## config.mk

```make
export PLATFORM = asap7
export DESIGN_NAME = tank_bullet_pool_flat
export DESIGN_NICKNAME = d
export VERILOG_FILES = /design/src/rtl/tank_bullet_pool_if.sv /design/src/rtl/tank_bullet_pool.sv /design/src/flat_wrapper.sv
export SDC_FILE = /design/constraint.sdc
export NUM_CORES = 1
export LEC_CHECK = 0
export ABC_AREA = 0
export BUFFER_PORTS_ARGS = -buffer_cell BUFx4_ASAP7_75t_R
export CAP_MARGIN = 20
export CORE_ASPECT_RATIO = 0.8
export CORE_MARGIN = 1.2
export CORE_UTILIZATION = 50
export CORNER = WC
export CTS_CLUSTER_DIAMETER = 50
export CTS_CLUSTER_SIZE = 30
export DETAILED_ROUTE_END_ITERATION = 7
export PLACE_DENSITY = 0.73
export SLEW_MARGIN = 20
export SYNTH_ARGS = -nofsm -noshare
export SYNTH_HDL_FRONTEND = slang
export SYNTH_SLANG_ARGS = --single-unit
```

## constraint.sdc

```tcl
# times in ps, capacitances in fF
create_clock -name frame_clk -period 1930 [get_ports frame_clk]
set_clock_uncertainty 20 [all_clocks]
set_input_delay 193 -clock frame_clk [delete_from_list [all_inputs] [get_ports frame_clk]]
set_output_delay 193 -clock frame_clk [all_outputs]
set_load 2 [all_outputs]
```

## src/rtl/tank_bullet_pool_if.sv

```systemverilog
// Purpose: player key/collision inputs and tank + bullet-pool state outputs, bundled per frame.
// Latency: pure wiring; the pool registers everything it drives onto this bundle.
// Backpressure: none; the pool consumes one keycode/hit_clear sample every frame.
interface tank_bullet_pool_if #(
  parameter int NUM_BULLETS = 4
);
  logic [7:0]               keycode;
  logic [NUM_BULLETS-1:0]   hit_clear;
  logic [9:0]               tank_x;
  logic [9:0]               tank_y;
  logic [3:0]               tank_dir;
  logic [NUM_BULLETS-1:0]   bullet_active;
  logic [10*NUM_BULLETS-1:0] bullet_x;
  logic [10*NUM_BULLETS-1:0] bullet_y;
  logic [4*NUM_BULLETS-1:0] bullet_dir;
  logic                     fire_event;

  // Keyboard / collision side.
  modport master (
    output keycode, hit_clear,
    input  tank_x, tank_y, tank_dir, bullet_active, bullet_x, bullet_y, bullet_dir, fire_event
  );

  // Tank and bullet pool side.
  modport slave (
    input  keycode, hit_clear,
    output tank_x, tank_y, tank_dir, bullet_active, bullet_x, bullet_y, bullet_dir, fire_event
  );
endinterface

```

## src/rtl/tank_bullet_pool.sv

```systemverilog
// Purpose: tank movement plus a fixed pool of bullet slots with shot cooldown; define TANK_AUTOFIRE_EN for held-key repeat fire.
// Latency: all outputs registered; inputs sampled in frame N are reflected on the outputs right after that frame's edge.
// Backpressure: none; a shot that cannot be placed (cooldown, full pool, off-field spawn) is dropped, never queued.
module tank_bullet_pool #(
  parameter int NUM_BULLETS  = 4,
  parameter int STEP         = 2,
  parameter int BULLET_SPEED = 4,
  parameter int COOLDOWN     = 8,
  parameter int X_MIN        = 80,
  parameter int X_MAX        = 527,
  parameter int Y_MIN        = 0,
  parameter int Y_MAX        = 447,
  parameter int X_RESET      = 320,
  parameter int Y_RESET      = 240
) (
  input  logic              frame_clk,
  input  logic              Reset,
  tank_bullet_pool_if.slave bus
);

  localparam logic [7:0] KEY_UP    = 8'h1A;
  localparam logic [7:0] KEY_DOWN  = 8'h16;
  localparam logic [7:0] KEY_LEFT  = 8'h04;
  localparam logic [7:0] KEY_RIGHT = 8'h07;
  localparam logic [7:0] KEY_FIRE  = 8'h2C;

  localparam logic [3:0] DIR_UP    = 4'b0001;
  localparam logic [3:0] DIR_DOWN  = 4'b0010;
  localparam logic [3:0] DIR_LEFT  = 4'b0100;
  localparam logic [3:0] DIR_RIGHT = 4'b1000;

  localparam int CD_W = (COOLDOWN < 1) ? 1 : $clog2(COOLDOWN + 1);

  // Candidate positions are computed in 12-bit signed so that e.g. y-4 at y=2
  // becomes negative and fails the bounds test instead of wrapping to ~1020.
  typedef logic signed [11:0] coord_t;

  localparam coord_t XMIN_S  = coord_t'(X_MIN);
  localparam coord_t XMAX_S  = coord_t'(X_MAX);
  localparam coord_t YMIN_S  = coord_t'(Y_MIN);
  localparam coord_t YMAX_S  = coord_t'(Y_MAX);
  localparam coord_t STEP_S  = coord_t'(STEP);
  localparam coord_t SPEED_S = coord_t'(BULLET_SPEED);

  typedef struct packed {
    logic       active;
    logic [3:0] dir;
    logic [9:0] x;
    logic [9:0] y;
  } bullet_t;

  function automatic coord_t widen(input logic [9:0] v);
    return $signed({2'b00, v});
  endfunction

  function automatic logic in_field(input coord_t x, input coord_t y);
    return (x >= XMIN_S) && (x <= XMAX_S) && (y >= YMIN_S) && (y <= YMAX_S);
  endfunction

  // One frame of flight for a live bullet: move it, or retire it in place if
  // the next point would leave the field.
  function automatic bullet_t advance(input bullet_t b);
    coord_t  nx;
    coord_t  ny;
    bullet_t r;
    nx = widen(b.x);
    ny = widen(b.y);
    case (b.dir)
      DIR_DOWN:  ny = ny + SPEED_S;
      DIR_LEFT:  nx = nx - SPEED_S;
      DIR_RIGHT: nx = nx + SPEED_S;
      default:   ny = ny - SPEED_S;
    endcase
    r = b;
    if (in_field(nx, ny)) begin
      r.x = nx[9:0];
      r.y = ny[9:0];
    end else begin
      r.active = 1'b0;
    end
    return r;
  endfunction

  // ---------------------------------------------------------------- state
  logic [9:0]      tank_x_q;
  logic [9:0]      tank_y_q;
  logic [3:0]      tank_dir_q;
  logic [CD_W-1:0] cd_q;
  logic            prev_fire_q;
  logic            fire_event_q;
  bullet_t         slot_q   [NUM_BULLETS];
  bullet_t         slot_nxt [NUM_BULLETS];

  // ---------------------------------------------------------------- tank
  coord_t     tank_mx;
  coord_t     tank_my;
  logic [3:0] tank_dir_nxt;
  logic [9:0] tank_x_nxt;
  logic [9:0] tank_y_nxt;

  // Candidate move from the key; the facing turns even if the move is refused.
  always_comb begin
    tank_dir_nxt = tank_dir_q;
    tank_mx      = widen(tank_x_q);
    tank_my      = widen(tank_y_q);
    case (bus.keycode)
      KEY_UP: begin
        tank_dir_nxt = DIR_UP;
        tank_my      = widen(tank_y_q) - STEP_S;
      end
      KEY_DOWN: begin
        tank_dir_nxt = DIR_DOWN;
        tank_my      = widen(tank_y_q) + STEP_S;
      end
      KEY_LEFT: begin
        tank_dir_nxt = DIR_LEFT;
        tank_mx      = widen(tank_x_q) - STEP_S;
      end
      KEY_RIGHT: begin
        tank_dir_nxt = DIR_RIGHT;
        tank_mx      = widen(tank_x_q) + STEP_S;
      end
      default: ;
    endcase
    if (in_field(tank_mx, tank_my)) begin
      tank_x_nxt = tank_mx[9:0];
      tank_y_nxt = tank_my[9:0];
    end else begin
      tank_x_nxt = tank_x_q;
      tank_y_nxt = tank_y_q;
    end
  end

  // ---------------------------------------------------------------- fire request
  logic fire_key;
  logic fire_req;

  assign fire_key = (bus.keycode == KEY_FIRE);

`ifdef TANK_AUTOFIRE_EN
  // Held fire key asks for a shot every frame; cooldown sets the repeat rate.
  assign fire_req = fire_key;
`else
  // Only the press edge asks for a shot; prev_fire_q comes out of reset set so
  // a key already held at reset must be released first.
  assign fire_req = fire_key && !prev_fire_q;
`endif

  // ---------------------------------------------------------------- spawn point
  coord_t spawn_x;
  coord_t spawn_y;

  // Just outside the 32x32 tank body, centred on the side it faces, from the pre-move position.
  always_comb begin
    spawn_x = widen(tank_x_q) + coord_t'(12);
    spawn_y = widen(tank_y_q) + coord_t'(12);
    case (tank_dir_q)
      DIR_DOWN:  spawn_y = widen(tank_y_q) + coord_t'(32);
      DIR_LEFT:  spawn_x = widen(tank_x_q) - coord_t'(8);
      DIR_RIGHT: spawn_x = widen(tank_x_q) + coord_t'(32);
      default:   spawn_y = widen(tank_y_q) - coord_t'(8);
    endcase
  end

  // ---------------------------------------------------------------- slot allocation
  logic [NUM_BULLETS-1:0] pick_vec;
  logic                   picked;
  logic                   shot_ok;

  // Lowest-index slot already free at the start of the frame; a slot being
  // retired this frame is still active here, so it cannot be reused until next frame.
  always_comb begin
    pick_vec = '0;
    picked   = 1'b0;
    for (int i = 0; i < NUM_BULLETS; i++) begin
      if (!slot_q[i].active && !picked) begin
        pick_vec[i] = 1'b1;
        picked      = 1'b1;
      end
    end
  end

  assign shot_ok = fire_req && (cd_q == '0) && picked && in_field(spawn_x, spawn_y);

  // Per slot: load a new shot, honour a kill request, or fly/retire the bullet.
  always_comb begin
    for (int i = 0; i < NUM_BULLETS; i++) begin
      slot_nxt[i] = slot_q[i];
      if (!slot_q[i].active) begin
        if (shot_ok && pick_vec[i]) begin
          slot_nxt[i] = '{active: 1'b1, dir: tank_dir_q, x: spawn_x[9:0], y: spawn_y[9:0]};
        end
      end else if (bus.hit_clear[i]) begin
        slot_nxt[i].active = 1'b0;
      end else begin
        slot_nxt[i] = advance(slot_q[i]);
      end
    end
  end

  // ---------------------------------------------------------------- registers
  // Frame-rate state update; Reset wins over any move, shot or hit in the same frame.
  always_ff @(posedge frame_clk) begin
    if (Reset) begin
      tank_x_q     <= 10'(X_RESET);
      tank_y_q     <= 10'(Y_RESET);
      tank_dir_q   <= DIR_UP;
      cd_q         <= '0;
      prev_fire_q  <= 1'b1;
      fire_event_q <= 1'b0;
      for (int i = 0; i < NUM_BULLETS; i++) begin
        slot_q[i] <= '{active: 1'b0, dir: DIR_UP, x: 10'd0, y: 10'd0};
      end
    end else begin
      tank_x_q     <= tank_x_nxt;
      tank_y_q     <= tank_y_nxt;
      tank_dir_q   <= tank_dir_nxt;
      prev_fire_q  <= fire_key;
      fire_event_q <= shot_ok;
      if (shot_ok) begin
        cd_q <= CD_W'(COOLDOWN);
      end else if (cd_q != '0) begin
        cd_q <= cd_q - CD_W'(1);
      end
      for (int i = 0; i < NUM_BULLETS; i++) begin
        slot_q[i] <= slot_nxt[i];
      end
    end
  end

  // ---------------------------------------------------------------- outputs
  assign bus.tank_x     = tank_x_q;
  assign bus.tank_y     = tank_y_q;
  assign bus.tank_dir   = tank_dir_q;
  assign bus.fire_event = fire_event_q;

  for (genvar g = 0; g < NUM_BULLETS; g++) begin : g_out
    assign bus.bullet_active[g]       = slot_q[g].active;
    assign bus.bullet_x[10*g +: 10]   = slot_q[g].x;
    assign bus.bullet_y[10*g +: 10]   = slot_q[g].y;
    assign bus.bullet_dir[4*g +: 4]   = slot_q[g].dir;
  end

endmodule

```

## src/flat_wrapper.sv

```systemverilog
// flat-port wrapper written by rule: the top's interface ports become plain ports
module tank_bullet_pool_flat 
#(
  parameter int NUM_BULLETS  = 4,
  parameter int STEP         = 2,
  parameter int BULLET_SPEED = 4,
  parameter int COOLDOWN     = 8,
  parameter int X_MIN        = 80,
  parameter int X_MAX        = 527,
  parameter int Y_MIN        = 0,
  parameter int Y_MAX        = 447,
  parameter int X_RESET      = 320,
  parameter int Y_RESET      = 240
)
  (frame_clk, Reset, bus_keycode, bus_hit_clear, bus_tank_x, bus_tank_y, bus_tank_dir, bus_bullet_active, bus_bullet_x, bus_bullet_y, bus_bullet_dir, bus_fire_event);
  tank_bullet_pool_if #(.NUM_BULLETS(NUM_BULLETS)) bus_i ();
  input  logic frame_clk;
  input  logic Reset;
  input wire logic [$bits(bus_i.keycode)-1:0] bus_keycode;
  input wire logic [$bits(bus_i.hit_clear)-1:0] bus_hit_clear;
  output wire logic [$bits(bus_i.tank_x)-1:0] bus_tank_x;
  output wire logic [$bits(bus_i.tank_y)-1:0] bus_tank_y;
  output wire logic [$bits(bus_i.tank_dir)-1:0] bus_tank_dir;
  output wire logic [$bits(bus_i.bullet_active)-1:0] bus_bullet_active;
  output wire logic [$bits(bus_i.bullet_x)-1:0] bus_bullet_x;
  output wire logic [$bits(bus_i.bullet_y)-1:0] bus_bullet_y;
  output wire logic [$bits(bus_i.bullet_dir)-1:0] bus_bullet_dir;
  output wire logic [$bits(bus_i.fire_event)-1:0] bus_fire_event;
  assign bus_i.keycode = bus_keycode;
  assign bus_i.hit_clear = bus_hit_clear;
  assign bus_tank_x = bus_i.tank_x;
  assign bus_tank_y = bus_i.tank_y;
  assign bus_tank_dir = bus_i.tank_dir;
  assign bus_bullet_active = bus_i.bullet_active;
  assign bus_bullet_x = bus_i.bullet_x;
  assign bus_bullet_y = bus_i.bullet_y;
  assign bus_bullet_dir = bus_i.bullet_dir;
  assign bus_fire_event = bus_i.fire_event;
  tank_bullet_pool #(.NUM_BULLETS(NUM_BULLETS), .STEP(STEP), .BULLET_SPEED(BULLET_SPEED), .COOLDOWN(COOLDOWN), .X_MIN(X_MIN), .X_MAX(X_MAX), .Y_MIN(Y_MIN), .Y_MAX(Y_MAX), .X_RESET(X_RESET), .Y_RESET(Y_RESET)) u_core (.frame_clk(frame_clk), .Reset(Reset), .bus(bus_i));
endmodule
```

==> results.sh, run 1 <==
export IMPL_n_antenna_cell=0
export IMPL_synth_cell_type_count=46
export IMPL_timing_fmax_ghz=1.031
export IMPL_worstPathBufferInverterCount=2
export IMPL_post_cts_setup_buffer_count=0
export IMPL_setup_worst_path_end_class="flop"
export IMPL_critical_path_max_stage_delay_ps=152
export IMPL_final_antenna_net_count=0
export IMPL_hold_viol=0
export IMPL_synth_seq_area_share_pct=21.38
export IMPL_cp_depth=10
export IMPL_critPathSlowestCell="DFFHQNx1_ASAP7_75t_R"
export IMPL_postRouteWirelength_um=4208
export IMPL_hold_slack_ps=80.26
export IMPL_cap_viol_max_count=0
export IMPL_sinks_on_clock_net=120
export IMPL_htree_num_levels=4
export IMPL_global_route_overflow_total=0
export IMPL_gpl_final_weighted_congestion=0.5921
export IMPL_number_of_placement_rows=59
export IMPL_critical_path_arrival_ps=1055
export IMPL_cts_root_buf="BUFx4_ASAP7_75t_R"
export IMPL_worstPathCellList="INVx1 > AND3x1 > AO221x1 > AO22x1 > OR5x1 > NAND2x1 > AND4x1 > BUFx2 > OA31x2 > OA21x2"
export IMPL_report_final_setup_viol=0
export IMPL_layout_drive_gt1_share_pct=34.30
export IMPL_worstSetupStartpointType="flop"
export IMPL_grt_first_pass_wirelength_um=6376
export IMPL_die_w_um=22.63
export IMPL_design_portCount=139
export IMPL_dieArea_um2=420.5
export IMPL_design_final_nets=1421
export IMPL_power_total_mw=0.1792
export IMPL_first_iter_violations=372
export IMPL_route_detailed_drc=0
export IMPL_slew_violations=0
export IMPL_hp_class="flop to flop"
export IMPL_final_core_utilization_pct=54.58
export IMPL_grt_pass1_vias=11735
export IMPL_criticalPathCategory="flop to flop"
export IMPL_p_leak_nw=2830
export IMPL_dieHeight_um=18.58
export IMPL_post_drt_wl_per_cell_um=2.736
export IMPL_grt_setup_unrepaired="no"
export IMPL_cts_resized=0
export IMPL_clk_path_buf_depth=2
export IMPL_floorplan_initialDensity_pct=51.01
export IMPL_timing_slew_headroom_pct=25.91
export IMPL_worst_setup_hold_path_clk_slew_ps=22
export IMPL_tritoncts="done"
export IMPL_routed_via_density=8.858
export IMPL_synth_top_flop_cell="DFFHQNx1_ASAP7_75t_R"
export IMPL_core_area_um2=320.9
export IMPL_min_delay_path_depth=1
export IMPL_finalWorstPathRequiredPeriod_ps=969.9
export IMPL_io_buffers=128
export IMPL_cpLargestDelayFamily="simple AND/OR/NAND/NOR gates"
export IMPL_detail_route_first_pass_iterations=4
export IMPL_syn_cell_area_um2=163.7
export IMPL_cts_hold_buf=0
export IMPL_status="completed"
export IMPL_worst_slew_pin_transition_ps=237.1
export IMPL_total_track_usage_pct=11.73
export IMPL_worst_path_max_fanout=24
export IMPL_synthCells=1408
export IMPL_max_vdd_ir_drop_mv=0.5990
export IMPL_detailroute_via_count=13623
export IMPL_total_negative_setup_slacks_ps=0
export IMPL_total_cts_buffers=17
export IMPL_ys_ff_latch=120
export IMPL_syn_mean_instance_area_um2=0.1162
export IMPL_final_min_period_over_clock_period_pct=50.25
export IMPL_yosysWarningCount=1
export IMPL_powerDensity_mw_per_mm2=1023
export IMPL_crit_required_ps=2015
export IMPL_grt_start_max_net_pins=44
export IMPL_flow_area_growth_from_synthesis_pct=6.993
export IMPL_number_of_cells_traversed_by_the_worst_register_to_register_path=10
export IMPL_latest_clock_arrival_within_the_worst_skew_pair_ps=126
export IMPL_hpwlAfterDp_um=3116
export IMPL_synthArstFlopShare_pct=0
[per-layer routing]
| metal | wire length, um | up-vias | track usage, % |
|---|---|---|---|
| M1 | - | 4964 | - |
| M6 | 0 | 0 | 0 |
| M3 | 1929 | 1087 | 22.11 |
| M4 | 568 | 130 | 3.477 |
| M5 | 104 | 0 | 2.203 |
| M2 | 1606 | 7442 | 29.38 |
| M7 | 0 | - | 0 |
[final cells by class]
type / count / area, um2
clock buffer: 24 / 5.511
clock inverter: 8 / 0.9769
fill: 1655 / 145.7
inverter: 144 / 6.342
multi-input combinational: 977 / 109.7
sequential: 120 / 34.99
tap: 118 / 3.441
tie: 10 / 0.4374
timing repair buffer: 137 / 13.72
[cells in the mapped netlist (4+ instances only)]
cell / instances / area (um2)
AOI22x1_ASAP7_75t_R: 6 / 0.8748
AND2x2_ASAP7_75t_R: 45 / 3.937
OR3x1_ASAP7_75t_R: 72 / 6.299
AO21x1_ASAP7_75t_R: 104 / 9.098
OAI21x1_ASAP7_75t_R: 25 / 2.916
BUFx3_ASAP7_75t_R: 24 / 2.100
AND3x1_ASAP7_75t_R: 66 / 5.774
INVx1_ASAP7_75t_R: 142 / 6.211
AO22x1_ASAP7_75t_R: 13 / 1.706
OA211x2_ASAP7_75t_R: 70 / 8.165
AOI21x1_ASAP7_75t_R: 33 / 3.849
DFFHQNx1_ASAP7_75t_R: 120 / 34.99
AO221x1_ASAP7_75t_R: 13 / 1.895
OR2x2_ASAP7_75t_R: 41 / 3.587
OA21x2_ASAP7_75t_R: 42 / 4.287
OA33x2_ASAP7_75t_R: 4 / 0.5832
AND4x1_ASAP7_75t_R: 30 / 3.062
NOR2x1_ASAP7_75t_R: 58 / 5.074
XOR2x2_ASAP7_75t_R: 4 / 0.6415
XNOR2x2_ASAP7_75t_R: 71 / 11.39
AO32x1_ASAP7_75t_R: 12 / 1.400
OAI22x1_ASAP7_75t_R: 15 / 2.187
OR5x1_ASAP7_75t_R: 17 / 1.983
OA31x2_ASAP7_75t_R: 22 / 4.811
OR4x1_ASAP7_75t_R: 36 / 3.674
OA22x2_ASAP7_75t_R: 5 / 0.7290
AOI211x1_ASAP7_75t_R: 7 / 1.225
AND5x1_ASAP7_75t_R: 15 / 1.750
NAND2x1_ASAP7_75t_R: 97 / 8.486
AOI221x1_ASAP7_75t_R: 30 / 6.124
NAND3x1_ASAP7_75t_R: 8 / 1.283
BUFx2_ASAP7_75t_R: 139 / 10.13
[state kept, by name, summed over array words and instances (netlist names)]
signal / cells
u_core.bus.fire_event: 1
u_core.bus.tank_dir: 4
u_core.bus.tank_x: 9
u_core.bus.tank_y: 9
u_core.cd_q: 4
u_core.prev_fire_q: 1
u_core.slot_q: 92
[cell usage in the layout (no fill, tap or decap), types with 6 or more instances in the layout]
cell type / Yosys / routed
AOI22x1_ASAP7_75t_R: 6 / 6
AO221x1_ASAP7_75t_R: 13 / 13
NOR2x1_ASAP7_75t_R: 58 / 58
TIELOx1_ASAP7_75t_R: 1 / 10
AOI221x1_ASAP7_75t_R: 30 / 30
OR4x1_ASAP7_75t_R: 36 / 36
AND4x1_ASAP7_75t_R: 30 / 30
NAND3x1_ASAP7_75t_R: 8 / 8
AOI21x1_ASAP7_75t_R: 33 / 33
XNOR2x2_ASAP7_75t_R: 71 / 71
BUFx2_ASAP7_75t_R: 139 / 10
OA21x2_ASAP7_75t_R: 42 / 42
AO21x1_ASAP7_75t_R: 104 / 104
AO22x1_ASAP7_75t_R: 13 / 13
OR5x1_ASAP7_75t_R: 17 / 17
OAI21x1_ASAP7_75t_R: 25 / 25
AOI211x1_ASAP7_75t_R: 7 / 7
OA31x2_ASAP7_75t_R: 22 / 22
AO32x1_ASAP7_75t_R: 12 / 12
BUFx10_ASAP7_75t_R: 0 / 17
OA211x2_ASAP7_75t_R: 70 / 70
OAI22x1_ASAP7_75t_R: 15 / 15
INVx1_ASAP7_75t_R: 142 / 141
DFFHQNx1_ASAP7_75t_R: 120 / 120
OR3x1_ASAP7_75t_R: 72 / 72
BUFx4_ASAP7_75t_R: 0 / 129
NAND2x1_ASAP7_75t_R: 97 / 97
AND3x1_ASAP7_75t_R: 66 / 66
OR2x2_ASAP7_75t_R: 41 / 41
AND5x1_ASAP7_75t_R: 15 / 15
AND2x2_ASAP7_75t_R: 45 / 45
[through the flow]
step	worst slack [ps]	cells	cell area (um2)
floorplan	1110	1417	164.1
global placement	992.8	1506	168.6
detailed placement	967.9	1506	168.6
CTS	968.8	1538	175.1
global route	931.0	1538	175.1
finish	960.1	1538	175.1
[cell families after synthesis]
kind of cell | count (synthesis) | synth area share (%)
xor gates and xnor gates | 78 | 7.670
buffers and inverters | 310 | 11.57
other | 1 | 0.02672
AOI/OAI and AO/OA | 407 | 31.18
DFF | 120 | 21.38
and+or+nand+nor | 492 | 28.18
[power by group]
part	internal, mW	switching [mW]
Sequential	0.0605	0.00384
Clock	0.0495	0.0275
Combinational	0.0148	0.0202
Total	0.125	0.0516
[worst paths after layout]
check / from / to / slack, ps
max: u_core.bus.tank_dir[2] / u_core.slot_q[1][4] / 960
min: u_core.slot_q[1][15] / u_core.slot_q[1][15] / 80
max reg2reg: u_core.bus.tank_dir[2] / u_core.slot_q[1][4] / 960
min reg2reg: u_core.slot_q[1][15] / u_core.slot_q[1][15] / 80
No activity file was read; power rests on OpenSTA's default activity.
==> inputs of run 2 (changes only) <==
clock period = 980 ps   (was 1930 ps; I/O delays follow)
==> run 2 against run 1 <==
  * Register-to-register slack got worse by 850 ps
  * Combinational power rose by 93%
  * Setup slack got worse by 850 ps
  * Non-clock buffer count rose by 13
  * Via count fell by 0.90%
  * Critical endpoint is now u_core.slot_q[1][13]
  * Maximum frequency rose by 12%
  * Sequential share of layout area fell by 0.056 points
  * Sequential power rose by 96%
  * Die area did not move
  * Global-route usage barely moved
  * Largest cell class unchanged
  * Total power rose by 90%
  * Utilization rose by 0.15 points
  * Highest routed layer unchanged
==> results.sh, run 2 (synthesis gave the netlist of run 1 again) <==
export IMPL_status="completed"
export IMPL_fill_cells=1714
export IMPL_n_antenna_cell=0
export IMPL_m4WireLength_um=547
export IMPL_slew_violations=0
export IMPL_grt_first_pass_wirelength_um=6333
export IMPL_grt_setup_unrepaired="no"
export IMPL_cp_depth=10
export IMPL_cts_resized=0
export IMPL_routed_via_density=8.705
export IMPL_first_iter_violations=400
export IMPL_hold_path_startpoint="Reset"
export IMPL_gpl_final_weighted_congestion=0.5923
export IMPL_report_final_setup_viol=0
export IMPL_critPathSlowestCell="DFFHQNx1_ASAP7_75t_R"
export IMPL_tritoncts="done"
export IMPL_ff2ff_setup_slack_ps=113
export IMPL_sinks_on_clock_net=120
export IMPL_highest_signal_layer="M5"
export IMPL_criticalPathCategory="flop to flop"
export IMPL_m3_wire_len_um=1899
export IMPL_critical_path_max_stage_delay_ps=151
export IMPL_worst_slack_ps=113.4
export IMPL_worstPathBufferInverterCount=2
export IMPL_clk_path_buf_depth=2
export IMPL_largest_register_ff_count=92
export IMPL_detailroute_via_count=13501
export IMPL_r2r_start="u_core.bus.tank_dir[3]"
export IMPL_worst_setup_hold_path_clk_slew_ps=24
export IMPL_number_of_placement_rows=59
export IMPL_dieArea_um2=420.5
export IMPL_timing_fmax_ghz=1.154
export IMPL_total_track_usage_pct=11.73
export IMPL_dieHeight_um=18.58
export IMPL_cp_common_cell="OA21x2_ASAP7_75t_R"
export IMPL_timing_slew_headroom_pct=26.44
export IMPL_grt_start_max_net_pins=53
export IMPL_cpLargestDelayFamily="simple AND/OR/NAND/NOR gates"
export IMPL_io_buffers=128
export IMPL_r2r_end="u_core.slot_q[1][13]"
export IMPL_mostFrequentLayoutCell="INVx1_ASAP7_75t_R"
export IMPL_post_drt_wl_per_cell_um=2.703
export IMPL_floorplan_initialDensity_pct=51.01
export IMPL_latest_clock_arrival_within_the_worst_skew_pair_ps=129
export IMPL_cts_root_buf="BUFx4_ASAP7_75t_R"
export IMPL_layout_drive_gt1_share_pct=34.89
export IMPL_core_area_um2=320.9
export IMPL_wirelength_m2_um=1662
export IMPL_route_detailed_drc=0
export IMPL_cts_hold_buf=0
export IMPL_worst_slew_pin_transition_ps=235.4
export IMPL_design_portCount=139
export IMPL_htree_num_levels=4
export IMPL_regMostFlops="u_core.slot_q"
export IMPL_crit_required_ps=1066
export IMPL_postRouteWirelength_um=4192
export IMPL_final_min_period_over_clock_period_pct=88.43
export IMPL_die_w_um=22.63
export IMPL_final_antenna_net_count=0
export IMPL_detail_route_first_pass_iterations=4
export IMPL_worst_path_max_fanout=21
export IMPL_design_final_nets=1434
export IMPL_p_leak_nw=2845
export IMPL_hold_viol=0
export IMPL_post_cts_setup_buffer_count=0
export IMPL_hp_class="input pin to flop"
export IMPL_max_vdd_ir_drop_mv=1.274
export IMPL_detailedPlace_worstSlack_ps=128.7
export IMPL_leading_cell_types_in_the_layout_fill_and_taps_excluded="141 x INVx1_ASAP7_75t_R, 129 x BUFx4_ASAP7_75t_R, 120 x DFFHQNx1_ASAP7_75t_R, 104 x AO21x1_ASAP7_75t_R, 97 x NAND2x1_ASAP7_75t_R"
export IMPL_cap_viol_max_count=0
export IMPL_grt_pass1_vias=11576
export IMPL_finalWorstPathRequiredPeriod_ps=866.6
export IMPL_global_route_overflow_total=0
export IMPL_powerDensity_mw_per_mm2=1943
export IMPL_worstSetupStartpointType="flop"
export IMPL_total_cts_buffers=17
export IMPL_min_to="u_core.bus.tank_y[9]"
export IMPL_worstPathCellList="INVx2 > OR3x1 > OA21x2 > AO32x1 > OR5x1 > NAND2x1 > AND4x1 > BUFx2 > OA31x2 > OA21x2"
export IMPL_number_of_cells_traversed_by_the_worst_register_to_register_path=10
export IMPL_setup_worst_path_end_class="flop"
export IMPL_hpwlAfterDp_um=3139
export IMPL_min_delay_path_depth=2
export IMPL_flow_area_growth_from_synthesis_pct=7.296
export IMPL_total_negative_setup_slacks_ps=0
export IMPL_critical_path_arrival_ps=953
==> run 2: cell count changes in the layout (fill, tap and decap cells not counted), sizes merged <==
cell,before,now
INV,151,152
BUF,161,173
==> run 2: layout make-up <==
type / instances / area [um2] / share of cell area, %
Clock buffer: 23 / 4.928 / 2.806
Timing Repair Buffer: 150 / 14.70 / 8.369
Tie cell: 10 / 0.4374 / 0.2491
Sequential cell: 120 / 34.99 / 19.93
Inverter: 144 / 6.342 / 3.611
Clock inverter: 9 / 1.079 / 0.6144
Multi-Input combinational cell: 977 / 109.7 / 62.47
Tap cell: 118 / 3.441 / 1.959
==> run 2: worst max-delay path by stage <==
stage / startpoint / end / slack (ps)
2_1_floorplan: u_core.bus.tank_x[3] / u_core.slot_q[0][14] / 222
3_3_place_gp: u_core.bus.tank_x[3] / u_core.slot_q[1][5] / 141
3_5_place_dp: u_core.bus.tank_dir[3] / u_core.slot_q[1][12] / 129
4_1_cts: u_core.bus.tank_dir[3] / u_core.slot_q[1][3] / 128
5_1_grt: u_core.bus.tank_dir[3] / u_core.slot_q[1][12] / 98
6_report: u_core.bus.tank_dir[3] / u_core.slot_q[1][13] / 113
==> run 2: power breakdown <==
group          internal [mW]  switching, mW  leakage, nW
registers              0.119        0.00722          311
logic                 0.0294         0.0402         2420
clock network         0.0874         0.0550          118
==> run 2: per-layer routing <==
| layer | up-vias | GRT usage [%] |
|---|---|---|
| M4 | 115 | 3.643 |
| M1 | 4990 | - |
| M2 | 7305 | 30.11 |
| M6 | 0 | 0 |
| M7 | - | 0 |
| M5 | 0 | 1.962 |
| M3 | 1091 | 21.58 |
==> run 2: per-stage QoR <==
step | cell area [um2] | hold slack [ps] | power (mW) | util (%) | std cells
3_3_place_gp | 169.6 | 76.95 | 0.2006 | 52.86 | 1519
2_1_floorplan | 164.1 | 71.24 | 0.1926 | - | 1417
5_1_grt | 175.6 | 14.95 | 0.3482 | 54.73 | 1551
6_report | 175.6 | 20.56 | 0.3412 | 54.73 | 1551
3_5_place_dp | 169.6 | 75.42 | 0.2012 | 52.86 | 1519
4_1_cts | 175.6 | 16.36 | 0.3396 | 54.73 | 1551
